File: config.mk
export PLATFORM = ihp-sg13g2
export DESIGN_NAME = dca_matrix_store_arbiter_flat
export DESIGN_NICKNAME = d
export VERILOG_FILES = /design/src/rtl/dca_matrix_store_arbiter_if.sv /design/src/rtl/dca_matrix_store_arbiter.sv /design/src/flat_wrapper.sv
export SDC_FILE = /design/constraint.sdc
export NUM_CORES = 1
export LEC_CHECK = 0
export BUFFER_PORTS_ARGS = -buffer_cell sg13g2_buf_2
export CAP_MARGIN = 20
export CORE_MARGIN = 20
export CORE_UTILIZATION = 30
export CTS_CLUSTER_DIAMETER = 30
export CTS_CLUSTER_SIZE = 6
export DETAILED_ROUTE_END_ITERATION = 6
export HOLD_SLACK_MARGIN = 0.03
export PLACE_DENSITY_LB_ADDON = 0.05
export SKIP_CTS_REPAIR_TIMING = 1
export SYNTH_ARGS = -nofsm -noshare
export SYNTH_HDL_FRONTEND = slang
export SYNTH_SLANG_ARGS = --single-unit
File: constraint.sdc
create_clock -name clk -period 0.8 [get_ports clk]
set_input_delay 0.16 -clock clk [delete_from_list [all_inputs] [get_ports clk]]
set_output_delay 0.16 -clock clk [all_outputs]
set_load 0.01 [all_outputs]
File: src/rtl/dca_matrix_store_arbiter_if.sv
// Bundle of request, unit-control and row-stream signals between the store
// arbiter (master) and the mreg-to-store units plus store engine (slave).
interface dca_matrix_store_arbiter_if #(
  parameter int NUM_REQUESTER = 2,
  parameter int BW_TENSOR_ROW = 128
);
  logic [NUM_REQUESTER-1:0]               sreq_wrequest;
  logic [NUM_REQUESTER-1:0]               sreq_wready;
  logic [NUM_REQUESTER-1:0]               unit_wrequest;
  logic [NUM_REQUESTER-1:0]               unit_wready;
  logic [NUM_REQUESTER-1:0]               unit_busy;
  logic [NUM_REQUESTER-1:0]               unit_rvalid;
  logic [NUM_REQUESTER-1:0]               unit_rlast;
  logic [NUM_REQUESTER-1:0]               unit_rready;
  logic [NUM_REQUESTER*BW_TENSOR_ROW-1:0] unit_rdata_list1d;
  logic                                   store_wrequest;
  logic                                   store_wready;
  logic                                   store_rvalid;
  logic                                   store_rlast;
  logic                                   store_rready;
  logic [BW_TENSOR_ROW-1:0]               store_rdata;

  modport master (
    input  sreq_wrequest, unit_wready, unit_busy, unit_rready, unit_rdata_list1d,
    input  store_wready, store_rvalid, store_rlast,
    output sreq_wready, unit_wrequest, unit_rvalid, unit_rlast,
    output store_wrequest, store_rready, store_rdata
  );

  modport slave (
    output sreq_wrequest, unit_wready, unit_busy, unit_rready, unit_rdata_list1d,
    output store_wready, store_rvalid, store_rlast,
    input  sreq_wready, unit_wrequest, unit_rvalid, unit_rlast,
    input  store_wrequest, store_rready, store_rdata
  );
endinterface

File: src/rtl/dca_matrix_store_arbiter.sv
// Shares one store engine among NUM_REQUESTER mreg-to-store units: grant, issue, stream, drain.
// Define DCA_STORE_ARB_ROUND_ROBIN_EN for round-robin arbitration; fixed lowest-index priority otherwise.
module dca_matrix_store_arbiter #(
  parameter int NUM_REQUESTER = 2,
  parameter int BW_TENSOR_ROW = 128
) (
  input  logic                             clk,
  input  logic                             rstnn,
  input  logic                             clear,
  input  logic                             enable,
  output logic                             busy,
  output logic [$clog2(NUM_REQUESTER)-1:0] grant_index,
  dca_matrix_store_arbiter_if.master       bus
);
  localparam int GW = $clog2(NUM_REQUESTER);

  typedef enum logic [1:0] {IDLE, ISSUE, STREAM, DRAIN} state_t;

  state_t                   state_reg;
  logic [GW-1:0]            grant_reg;
  logic [NUM_REQUESTER-1:0] unit_wrequest_reg;
  logic                     store_wrequest_reg;
  logic                     busy_reg;

  logic [NUM_REQUESTER-1:0] eligible;
  logic [GW-1:0]            winner;
  logic                     start;
  logic                     streaming;

  assign eligible  = bus.sreq_wrequest & bus.unit_wready;
  // A grant is only taken on an edge that will actually move the FSM.
  assign start     = (state_reg == IDLE) && enable && !clear && !rstnn
                     && (|eligible) && bus.store_wready;
  assign streaming = (state_reg == STREAM);

`ifdef DCA_STORE_ARB_ROUND_ROBIN_EN
  logic [GW-1:0] ptr_reg;

  always_comb begin
    int idx;
    winner = '0;
    idx    = 0;
    // Scan backwards so the closest eligible index at/after the pointer wins last.
    for (int k = NUM_REQUESTER - 1; k >= 0; k--) begin
      idx = int'(ptr_reg) + k;
      if (idx >= NUM_REQUESTER) idx = idx - NUM_REQUESTER;
      if (eligible[idx]) winner = GW'(idx);
    end
  end
`else
  always_comb begin
    winner = '0;
    for (int k = NUM_REQUESTER - 1; k >= 0; k--) begin
      if (eligible[k]) winner = GW'(k);
    end
  end
`endif

  for (genvar gi = 0; gi < NUM_REQUESTER; gi++) begin : g_route
    logic sel;
    assign sel                 = streaming && (grant_reg == GW'(gi));
    assign bus.unit_rvalid[gi] = sel & bus.store_rvalid;
    assign bus.unit_rlast[gi]  = sel & bus.store_rlast;
    assign bus.sreq_wready[gi] = start && (winner == GW'(gi));
  end

  assign bus.store_rready   = streaming & bus.unit_rready[grant_reg];
  assign bus.store_rdata    = streaming
                              ? bus.unit_rdata_list1d[int'(grant_reg)*BW_TENSOR_ROW +: BW_TENSOR_ROW]
                              : '0;
  assign bus.unit_wrequest  = unit_wrequest_reg;
  assign bus.store_wrequest = store_wrequest_reg;
  assign busy               = busy_reg;
  assign grant_index        = grant_reg;

  always_ff @(posedge clk) begin
    if (rstnn || clear) begin
      state_reg          <= IDLE;
      grant_reg          <= '0;
      unit_wrequest_reg  <= '0;
      store_wrequest_reg <= 1'b0;
      busy_reg           <= 1'b0;
`ifdef DCA_STORE_ARB_ROUND_ROBIN_EN
      ptr_reg            <= '0;
`endif
    end else if (enable) begin
      case (state_reg)
        IDLE: begin
          if (start) begin
            grant_reg          <= winner;
            unit_wrequest_reg  <= {{(NUM_REQUESTER-1){1'b0}}, 1'b1} << winner;
            store_wrequest_reg <= 1'b1;
            busy_reg           <= 1'b1;
            state_reg          <= ISSUE;
          end
        end
        ISSUE: begin
          unit_wrequest_reg  <= '0;
          store_wrequest_reg <= 1'b0;
          state_reg          <= STREAM;
        end
        STREAM: begin
          if (bus.store_rvalid && bus.store_rready && bus.store_rlast) state_reg <= DRAIN;
        end
        DRAIN: begin
          // Unit must finish its own bookkeeping before the port is reusable.
          if (!bus.unit_busy[grant_reg]) begin
            busy_reg  <= 1'b0;
            state_reg <= IDLE;
`ifdef DCA_STORE_ARB_ROUND_ROBIN_EN
            ptr_reg   <= (int'(grant_reg) == NUM_REQUESTER - 1) ? '0 : grant_reg + 1'b1;
`endif
          end
        end
        default: state_reg <= IDLE;
      endcase
    end
  end
endmodule

File: src/flat_wrapper.sv
// flat-port wrapper written by rule: the top's interface ports become plain ports
module dca_matrix_store_arbiter_flat 
#(
  parameter int NUM_REQUESTER = 2,
  parameter int BW_TENSOR_ROW = 128
)
  (clk, rstnn, clear, enable, busy, grant_index, bus_sreq_wrequest, bus_unit_wready, bus_unit_busy, bus_unit_rready, bus_unit_rdata_list1d, bus_store_wready, bus_store_rvalid, bus_store_rlast, bus_sreq_wready, bus_unit_wrequest, bus_unit_rvalid, bus_unit_rlast, bus_store_wrequest, bus_store_rready, bus_store_rdata);
  dca_matrix_store_arbiter_if #(.NUM_REQUESTER(NUM_REQUESTER), .BW_TENSOR_ROW(BW_TENSOR_ROW)) bus_i ();
  input  logic clk;
  input  logic rstnn;
  input  logic clear;
  input  logic enable;
  output logic busy;
  output logic [$clog2(NUM_REQUESTER)-1:0] grant_index;
  input wire logic [$bits(bus_i.sreq_wrequest)-1:0] bus_sreq_wrequest;
  input wire logic [$bits(bus_i.unit_wready)-1:0] bus_unit_wready;
  input wire logic [$bits(bus_i.unit_busy)-1:0] bus_unit_busy;
  input wire logic [$bits(bus_i.unit_rready)-1:0] bus_unit_rready;
  input wire logic [$bits(bus_i.unit_rdata_list1d)-1:0] bus_unit_rdata_list1d;
  input wire logic [$bits(bus_i.store_wready)-1:0] bus_store_wready;
  input wire logic [$bits(bus_i.store_rvalid)-1:0] bus_store_rvalid;
  input wire logic [$bits(bus_i.store_rlast)-1:0] bus_store_rlast;
  output wire logic [$bits(bus_i.sreq_wready)-1:0] bus_sreq_wready;
  output wire logic [$bits(bus_i.unit_wrequest)-1:0] bus_unit_wrequest;
  output wire logic [$bits(bus_i.unit_rvalid)-1:0] bus_unit_rvalid;
  output wire logic [$bits(bus_i.unit_rlast)-1:0] bus_unit_rlast;
  output wire logic [$bits(bus_i.store_wrequest)-1:0] bus_store_wrequest;
  output wire logic [$bits(bus_i.store_rready)-1:0] bus_store_rready;
  output wire logic [$bits(bus_i.store_rdata)-1:0] bus_store_rdata;
  assign bus_i.sreq_wrequest = bus_sreq_wrequest;
  assign bus_i.unit_wready = bus_unit_wready;
  assign bus_i.unit_busy = bus_unit_busy;
  assign bus_i.unit_rready = bus_unit_rready;
  assign bus_i.unit_rdata_list1d = bus_unit_rdata_list1d;
  assign bus_i.store_wready = bus_store_wready;
  assign bus_i.store_rvalid = bus_store_rvalid;
  assign bus_i.store_rlast = bus_store_rlast;
  assign bus_sreq_wready = bus_i.sreq_wready;
  assign bus_unit_wrequest = bus_i.unit_wrequest;
  assign bus_unit_rvalid = bus_i.unit_rvalid;
  assign bus_unit_rlast = bus_i.unit_rlast;
  assign bus_store_wrequest = bus_i.store_wrequest;
  assign bus_store_rready = bus_i.store_rready;
  assign bus_store_rdata = bus_i.store_rdata;
  dca_matrix_store_arbiter #(.NUM_REQUESTER(NUM_REQUESTER), .BW_TENSOR_ROW(BW_TENSOR_ROW)) u_core (.clk(clk), .rstnn(rstnn), .clear(clear), .enable(enable), .busy(busy), .grant_index(grant_index), .bus(bus_i));
endmodule
# == Word level (Yosys, flattened, before mapping) ==
# Index checks and enable logic that the tools add are counted.
# totals
inputBits,271
register_bits,7
out_inout_bits,140
# op_classes
n_shift,2
order_cmp,1
n_eq_ne,6
n_reduce_logical,22
muxes,17
bitwise,8
# ops
op,n
$shiftx 256x9->128,1
$mux 128,1
$logic_and 1x1->1,11
$mux 1,8
$mux 2,4
$pmux 2 s4,1
$reduce_and 4->1,2
$reduce_and 3->1,2
$and 1x1->1,5
$eq 2x2->1 const B,2
$ne 2x2->1 const B,2
$pmux 1 s2,2
$pmux 2 s2,1
$reduce_bool 2->1,2
$and 2x2->2,1
$eq 2x1->1 const B,1
$logic_not 1->1,2
$logic_not 2->1,1
$lt 1x2->1 const B,1
$ne 2x1->1 const B,1
$not 1->1,2
$reduce_or 2->1,1
$shl 1x1->2 const A,1
$logic_or 1x1->1,1

# == Depth between registers and ports, before layout ==
# Gate-level depths: netlist (run 1).
# logic_depth
depth_word,8
mapped_depth,6
depth_no_buf,4

# == Worst setup path before layout (run 1) ==
# Ideal clock, no wire load.
# synth_path
path_kind,register -> register
startpoint,reg u_core.state_reg[1]
endpoint,"reg u_core.grant_reg, in the netlist u_core.grant_index"
stages_incl_launch_ff,6
t_required_ns,0.681
path_slack_ns,-0.088
synth_period_minus_slack_ns,0.888
t_arrival_ns,0.769
path_buffers,1
setup_ns,0.119
cell_sequence,dfrbpq_1 > buf_16 > nand2b_2 > nor4_2 > nor3_1 > or2_1
# synth_via
elab_chain_len,7
# synth_rtl
item,line_no,rtl
"start, declared",dca_matrix_store_arbiter.sv:19,state_t state_reg;
"start signal, assigned",dca_matrix_store_arbiter.sv:78,state_reg <= IDLE;
"start signal, assigned",dca_matrix_store_arbiter.sv:94,state_reg <= ISSUE;
"start signal, assigned",dca_matrix_store_arbiter.sv:100,state_reg <= STREAM;
$logic_not 2->1 (*),"dca_matrix_store_arbiter.sv:32, dca_matrix_store_arbiter.sv:87",
$logic_and 1x1->1 (3 in series),dca_matrix_store_arbiter.sv:32,assign start = (state_reg == IDLE) && enable && !clear && !rstnn
$logic_and 1x1->1 (2 in series),dca_matrix_store_arbiter.sv:33,&& (|eligible) && bus.store_wready;
$reduce_and 3->1 (no line) (*),n/a,
"end signal, assigned",dca_matrix_store_arbiter.sv:90,grant_reg <= winner;
"end, declared",dca_matrix_store_arbiter.sv:20,logic [GW-1:0] grant_reg;
# Mark *: on every way between the ends. The rest lies on a longest branch, timed or not.
# A chain may end at the register's enable or synchronous reset.

# == Worst setup path after layout (run 1) ==
# layout_path
startpoint,reg u_core.state_reg[0]
endpoint,out bus_store_rdata[100]
# layout_via
elab_chain_len,2
# layout_rtl
item,line_no,rtl
$eq 2x2->1,dca_matrix_store_arbiter.sv:34,assign streaming = (state_reg == STREAM);
$mux 128,dca_matrix_store_arbiter.sv:69,? bus.unit_rdata_list1d[int'(grant_reg)*BW_TENSOR_ROW +: BW_TENSOR_ROW]
"end, declared",flat_wrapper.sv:29,output wire logic [$bits(bus_i.store_rdata)-1:0] bus_store_rdata;
# No other way between the ends.

==> flow_summary.ini, run 1 <==
[cts]
cts-root-buf = buf_4
htree_levels = 1
cts_tree = built
clock_path_buffers = 2
cts_sinks = 7
clkLatencyLatePin_ns = 0.16
clk_pin_slew_ns = 0.04
cts_buffers = 3

[sta]
max_freq_mhz = 906
final.min_clock_period_ns = 1.10
drv_slew = 0
worst_pin_slew_ns = 0.164
fin_crit_sh = 1.38
relSlewSlack = 0.934
skew_ns = 0.00467
tns_ns = -35.59
fin_ws_ns = -0.304
drv_fanout = 0
finalSetupViolCount = 143
hold_viol = 0
rsz0062_at_grt = yes

[setup_path]
end_kind = output pin
critical_path_class = flop to output pin
cp-start-kind = flop
worst_ep_required_time_ns = 0.64
crit_path_max_fanout = 8
crit_arrival_ns = 0.94

[floorplanning]
tapCellCount = 0
die_area_mm2 = 0.0257
die-height_um = 160
rows = 31
core_mm2 = 0.0141
initial_core_util = 0.309
die_x_um = 160
num_io_pins = 411

[finish]
utilization = 0.755
syn_to_final_growth_pct = 144
antennaDiodeCount = 0
drive_gt1_frac = 0.675
nFillCells = 715
nets = 1242

[global_route]
overflow = 0
metal2_usage = 0.336
grt_pass1_vias = 4877
antenna_found_initial = 0
metal4_usage = 0.00441
grtUsagemetal3 = 0.204
grt_max_degree = 9
grt_pass1_wl_um = 37400
grt_most_used_layer = Metal2
track_usage = 0.132

[detailed_routing]
drt-total-wl_um = 28200
vias = 4993
wl_per_cell_um = 29.1
dr.pass1.iters = 4
remaining_drc_errors = 0
drt_iter0_drc = 271
ant_nets = 0
via_per_inst = 5.15

[pwr]
p_leak_uw = 0.324
p_per_area_mw_per_mm2 = 144
ir_drop_uv = 8510

[job]
drv_cap = 0

[synthesis]
syn_area_mm2 = 0.00435
yosysSeqAreaShare = 0.0789
yosys_warnings = 1
yosys-top-cells-area = nand2_1 43%, a21oi_1 27%, dfrbpq_1 7.9%
yosys.area.top_type_share = 0.429
synth.ff_latch_count = 7
yosysUniqueCellTypes = 31
post_synth_inst_count = 484
avgSynthCellArea_um2 = 8.98
yosys.area.top_type = nand2_1

[placement]
dp_hpwl_um = 24500
io_buffers = 410
gp_congestion = 0.669

[status]
status = finished, violations left
violations = setup timing

[min_path]
min_path_type = input pin to flop
-- cell families (layout without fill, tap and decap cells) --
kind of cell	count (synthesis)	after routing	synth area share
buf+inv	50	530	0.121
flops	7	7	0.0789
compound gates	137	137	0.291
simple gates	287	287	0.500
other cells	1	7	0.00167
mux	2	2	0.00835
-- through the flow --
stage | hold slack [ns] | instance area (um2) | cells | setup slack (ns) | total power, uW
2_1_floorplan | 0.286 | 4840 | 490 | -0.0468 | 693
3_3_place_gp | 0.298 | 9430 | 953 | -0.108 | 1190
3_5_place_dp | 0.301 | 9430 | 954 | -0.301 | 1210
4_1_cts | 0.259 | 9480 | 958 | -0.490 | 1450
5_1_grt | 0.291 | 10600 | 970 | -0.357 | 1600
6_report | 0.288 | 10600 | 970 | -0.304 | 1520
-- worst paths after layout --
check,start,to,slack (ns),cells after the start
max,u_core.state_reg[0]$_SDFFE_PP0P_,bus_store_rdata[100],-0.30,8
min,bus_store_wready,u_core.state_reg[0]$_SDFFE_PP0P_,0.29,4
max reg2reg,u_core.grant_index$_SDFFE_PP0P_,u_core.busy$_SDFFE_PP0P_,-0.14,6
min reg2reg,u_core.bus.unit_wrequest[0]$_SDFFE_PP0P_,u_core.bus.unit_wrequest[0]$_SDFFE_PP0P_,0.31,1
-- power breakdown --
| group | internal (uW) | switching (uW) |
|---|---|---|
| Combinational | 489 | 317 |
| Clock | 141 | 94.7 |
| Sequential | 480 | 2.20 |
-- layout by cell type (no fill, tap or decap), drive strengths merged, types with 2 or more instances in the layout --
master,synthesis,layout
or2,2,2
nand2b,3,3
nor2,7,7
and3,2,2
buf,47,526
inv,3,4
dfrbpq,7,7
nor3,4,4
a21o,4,4
mux2,2,2
nand2,258,258
tiehi,1,7
nand3,3,3
a21oi,130,130
and2,3,3
-- per-layer routing --
layer | vias to the layer above | wire length [um]
Metal1 | 2538 | -
Metal5 | - | 0
Metal3 | 170 | 11900
Metal2 | 2285 | 15400
Metal4 | 0 | 969
-- synthesized netlist by cell type --
master	count
inv_1	2
or3_1	1
nand2_2	1
nor4_2	1
nor3_1	4
nor2_1	5
a21oi_1	130
and2_1	3
nand3_1	3
nand2b_1	2
and3_1	2
nand3b_1	1
and4_1	1
tiehi	1
nor2_2	2
a221oi_1	1
dfrbpq_1	7
buf_4	7
buf_2	24
inv_2	1
a21o_1	4
buf_16	1
or2_1	2
nor2b_1	1
o21ai_1	1
nand2b_2	1
buf_8	2
a22oi_1	1
mux2_1	2
nand2_1	257
buf_1	13
-- worst max-delay path, stage by stage, from the launching register on --
cell	delay [ns]
dfrbpq_2	0.19
inv_2	0.03
nand2_2	0.07
buf_8	0.10
buf_16	0.08
buf_16	0.07
buf_16	0.07
a21oi_2	0.06
buf_2	0.10
-- cell type report --
cell class	instances	area, um2	area share
clock buffers	3	43.5	0.00410
clock inverters	1	5.44	0.000512
inverters	3	30.8	0.00290
multi-input cells	426	4190	0.394
flip-flops and latches	7	348	0.0328
tie cells	7	50.8	0.00478
repair buffers	523	5960	0.561
No activity file was read; power rests on OpenSTA's default activity.
==> run 2, diff against run 1 <==
PLACE_DENSITY = 0.79   (was unset)
PLACE_DENSITY_LB_ADDON = unset   (was 0.05)
==> flow_summary.ini, run 2 (synthesis gave the netlist of run 1 again) <==
[detailed_routing]
dr.pass1.iters = 4
via_per_inst = 5.18
remaining_drc_errors = 0
drt_iter0_drc = 316
drt-total-wl_um = 27600
wl_metal4_um = 938
metal3_length_um = 12000
top_layer_used = Metal4
ant_nets = 0
wl_per_cell_um = 28.6
metal2Wirelength_um = 14600
vias = 4995

[setup_path]
crit_path_max_fanout = 8
critPathSlowestCell = dfrbpq_2
critical_path_class = flop to output pin
cp_cell_sequence = inv_2, nand2_2, buf_2, buf_16, buf_16, a21oi_1, buf_2
regToRegStartpoint = u_core.grant_index$_SDFFE_PP0P_
r2r-end = u_core.state_reg[0]$_SDFFE_PP0P_
cp-start-kind = flop
reg2reg_slack_ns = -0.20
worst_ep_required_time_ns = 0.64
crit_arrival_ns = 0.94
end_kind = output pin
r2r_cells = 5
crit_buf_inv = 5
critPathTopFamily = buffers and inverters
cp_slowest_stage_delay_ns = 0.19

[pwr]
power_uw = 1550
p_per_area_mw_per_mm2 = 140
ir_drop_uv = 24800
p_leak_uw = 0.317

[min_path]
hold_end = u_core.state_reg[1]$_SDFFE_PP0P_
hold_depth = 4
min_from = enable
min_path_type = input pin to flop

[sta]
finalSetupViolCount = 143
hold_ws_ns = 0.301
skew_ns = 0.00234
tns_ns = -35.87
fin_ws_ns = -0.300
relSlewSlack = 0.923
fin_crit_sh = 1.37
max_freq_mhz = 909
drv_slew = 0
worst_pin_slew_ns = 0.193
hold_viol = 0
rsz0062_at_grt = yes
final.min_clock_period_ns = 1.10
drv_fanout = 0

[cts]
cts-root-buf = buf_4
clock_path_buffers = 2
cts_tree = built
htree_levels = 1
clk_pin_slew_ns = 0.03
cts_sinks = 7
cts_buffers = 3
clkLatencyLatePin_ns = 0.17

[floorplanning]
initial_core_util = 0.309
die_area_mm2 = 0.0257
num_io_pins = 411
die_x_um = 160
rows = 31
core_mm2 = 0.0141
tapCellCount = 0
die-height_um = 160

[global_route]
grt_max_degree = 9
track_usage = 0.122
grt_pass1_vias = 4655
overflow = 0
antenna_found_initial = 0
grt_pass1_wl_um = 34800

[finish]
layout_common_cells = 423 x buf_2, 201 x nand2_1, 121 x a21oi_2, 57 x nand2_2, 40 x buf_8
drive_gt1_frac = 0.711
antennaDiodeCount = 0
fin_cells = 965
mostFrequentLayoutCell = buf_2
nFillCells = 629
nets = 1237
syn_to_final_growth_pct = 155
stdcell_area_mm2 = 0.0111

[placement]
dp_cells = 948
io_buffers = 410
dp_hpwl_um = 22800
place_area_mm2 = 0.00925
gp_congestion = 0.675

[status]
violations = setup timing
status = finished, violations left

[job]
drv_cap = 0
[run 2: cell types whose count changed in the layout (fill, tap and decap cells not counted), moves of 4 or more]
cell | before | now
nand2_1 | 217 | 201
buf_2 | 427 | 423
nand2_2 | 41 | 57
a21oi_2 | 98 | 121
buf_4 | 17 | 3
a21oi_1 | 32 | 9
buf_16 | 17 | 28
[run 2: tightest hold or removal path: cells and delay by family]
| family | cells | cell delay (ns) |
|---|---|---|
| compound gates | 1 | 0.08 |
| buf+inv | 2 | 0.16 |
| simple gates | 1 | 0.04 |
[run 2: report_power, final]
part | internal (uW) | switching (uW)
clock | 141 | 94.3
sequential | 480 | 2.31
combinational | 492 | 337
[run 2: per-layer routing]
layer,global-route usage,up-vias
Metal1,-,2534
Metal2,0.299,2294
Metal3,0.200,167
Metal4,0,0
Metal5,0,-
[run 2: area by class of cell]
type                       count  area, um2  area share
tie                            7       50.8     0.00459
timing repair buffer         518       6250       0.564
multi-input combinational    426       4360       0.394
clock buffer                   3       43.5     0.00393
inverter                       3       23.6     0.00213
clock inverter                 1       5.44    0.000491
sequential                     7        348      0.0314
[run 2: per-stage QoR]
stage / setup slack, ns / util
2_1_floorplan: -0.0468 / -
3_3_place_gp: -0.111 / 0.658
3_5_place_dp: -0.132 / 0.658
4_1_cts: -0.321 / 0.661
5_1_grt: -0.331 / 0.788
6_report: -0.300 / 0.788
[run 2: how the worst max path moves through the flow]
| stage | start | slack, ns | cells past startpoint | endpoint |
|---|---|---|---|---|
| global placement | u_core.state_reg[0]$_SDFFE_PP0P_ | -0.11 | 6 | bus_store_rdata[112] |
| detailed placement | u_core.grant_index$_SDFFE_PP0P_ | -0.13 | 6 | bus_store_rdata[80] |
| finish | u_core.state_reg[0]$_SDFFE_PP0P_ | -0.30 | 7 | bus_store_rdata[121] |
| CTS | u_core.grant_index$_SDFFE_PP0P_ | -0.32 | 6 | bus_store_rdata[80] |
| global route | u_core.state_reg[0]$_SDFFE_PP0P_ | -0.33 | 7 | bus_store_rdata[109] |
| floorplan | u_core.state_reg[0]$_SDFFE_PP0P_ | -0.05 | 6 | bus_store_rdata[16] |
==> run 3, diff against run 2 <==
CORE_ASPECT_RATIO = 0.7   (was unset)
==> flow_summary.ini, run 3 (synthesis gave the netlist of run 1 again) <==
[status]
status = finished, violations left
violations = setup timing

[setup_path]
end_kind = output pin
critical_path_class = flop to output pin
critPathTopFamily = buffers and inverters
cp_cell_sequence = buf_8, buf_8, buf_16, buf_16, nand2_2, a21oi_2, buf_8
crit_arrival_ns = 0.91
crit_path_max_fanout = 7
critical_path_depth = 7
cp-start-kind = flop
crit_buf_inv = 5
path_common_cell = buf_8
worst_ep_required_time_ns = 0.64
critPathSlowestCell = dfrbpq_2
r2r_cells = 7
cp_slowest_stage_delay_ns = 0.21

[sta]
drv_slew = 0
drv_fanout = 0
fin_crit_sh = 1.34
tns_ns = -30.01
rsz0062_at_grt = yes
final.min_clock_period_ns = 1.07
relSlewSlack = 0.928
hold_viol = 0
max_freq_mhz = 932
hold_ws_ns = 0.309
worst_pin_slew_ns = 0.180
skew_ns = 0.00139
finalSetupViolCount = 142
fin_ws_ns = -0.273

[floorplanning]
die_area_mm2 = 0.0259
die_x_um = 184
num_io_pins = 411
tapCellCount = 0
initial_core_util = 0.321
core_mm2 = 0.0136
rows = 25
die-height_um = 141

[global_route]
grt_pass1_vias = 4924
antenna_found_initial = 0
overflow = 0
grt_max_degree = 9
grt_pass1_wl_um = 38700
track_usage = 0.136

[pwr]
ir_drop_uv = 11300
power_uw = 1770
p_per_area_mw_per_mm2 = 155
p_leak_uw = 0.292

[placement]
io_buffers = 410
gp_congestion = 0.697
dp_cells = 972
dp_hpwl_um = 25300
place_area_mm2 = 0.00946

[finish]
fin_cells = 990
drive_gt1_frac = 0.718
antennaDiodeCount = 0
layout_common_cells = 423 x buf_2, 181 x nand2_1, 112 x a21oi_2, 77 x nand2_2, 43 x buf_8
stdcell_area_mm2 = 0.0114
nets = 1262
mostFrequentLayoutCell = buf_2
syn_to_final_growth_pct = 163

[cts]
cts_sinks = 7
cts-root-buf = buf_8
cts_tree = built
cts_buffers = 3
clkLatencyLatePin_ns = 0.12
htree_levels = 1
clock_path_buffers = 2
clk_pin_slew_ns = 0.02

[min_path]
hold_depth = 1
min_path_type = flop to flop

[detailed_routing]
metal3_length_um = 13400
wl_metal4_um = 2880
drt_iter0_drc = 680
wl_per_cell_um = 33.2
ant_nets = 0
remaining_drc_errors = 0
via_per_inst = 5.72
dr.pass1.iters = 5
metal2Wirelength_um = 16500
drt-total-wl_um = 32800
vias = 5658

[job]
drv_cap = 0
## run 3: path summary, 6_finish.rpt
check	endpoint	from	slack, ns
worst max-delay path	bus_store_rdata[32]	u_core.grant_index$_SDFFE_PP0P_	-0.27
worst min-delay path	u_core.bus.store_wrequest$_SDFFE_PP0P_	u_core.bus.store_wrequest$_SDFFE_PP0P_	0.31
worst max register to register	u_core.grant_index$_SDFFE_PP0P_	u_core.state_reg[0]$_SDFFE_PP0P_	-0.15
worst min register to register	u_core.bus.store_wrequest$_SDFFE_PP0P_	u_core.bus.store_wrequest$_SDFFE_PP0P_	0.31
## run 3: metal layers
metal,up-vias,part of all wire,GRT usage
Metal5,-,0.0011,0
Metal2,2638,0.50,0.343
Metal4,10,0.088,0.00672
Metal1,2581,-,-
Metal3,429,0.41,0.209
## run 3: power by group
group | switching [uW] | total [uW] | internal (uW)
Combinational | 383 | 884 | 501
Sequential | 2.13 | 484 | 482
Clock | 120 | 399 | 279
Total | 505 | 1770 | 1260
## run 3: final cells by class
class / instances / area, um2
fill: 485 / 2150
tie: 7 / 50.8
clock inverter: 1 / 5.44
timing repair buffer: 543 / 6530
sequential: 7 / 348
multi-input combinational: 426 / 4390
clock buffer: 3 / 70.8
inverter: 3 / 23.6
## run 3: metrics by stage
| stage | setup WS (ns) | utilization |
|---|---|---|
| after detailed placement | -0.262 | 0.698 |
| after global placement | -0.0933 | 0.697 |
| after CTS | -0.399 | 0.703 |
| final | -0.273 | 0.842 |
| after global routing | -0.309 | 0.842 |
| after floorplan | -0.0468 | - |
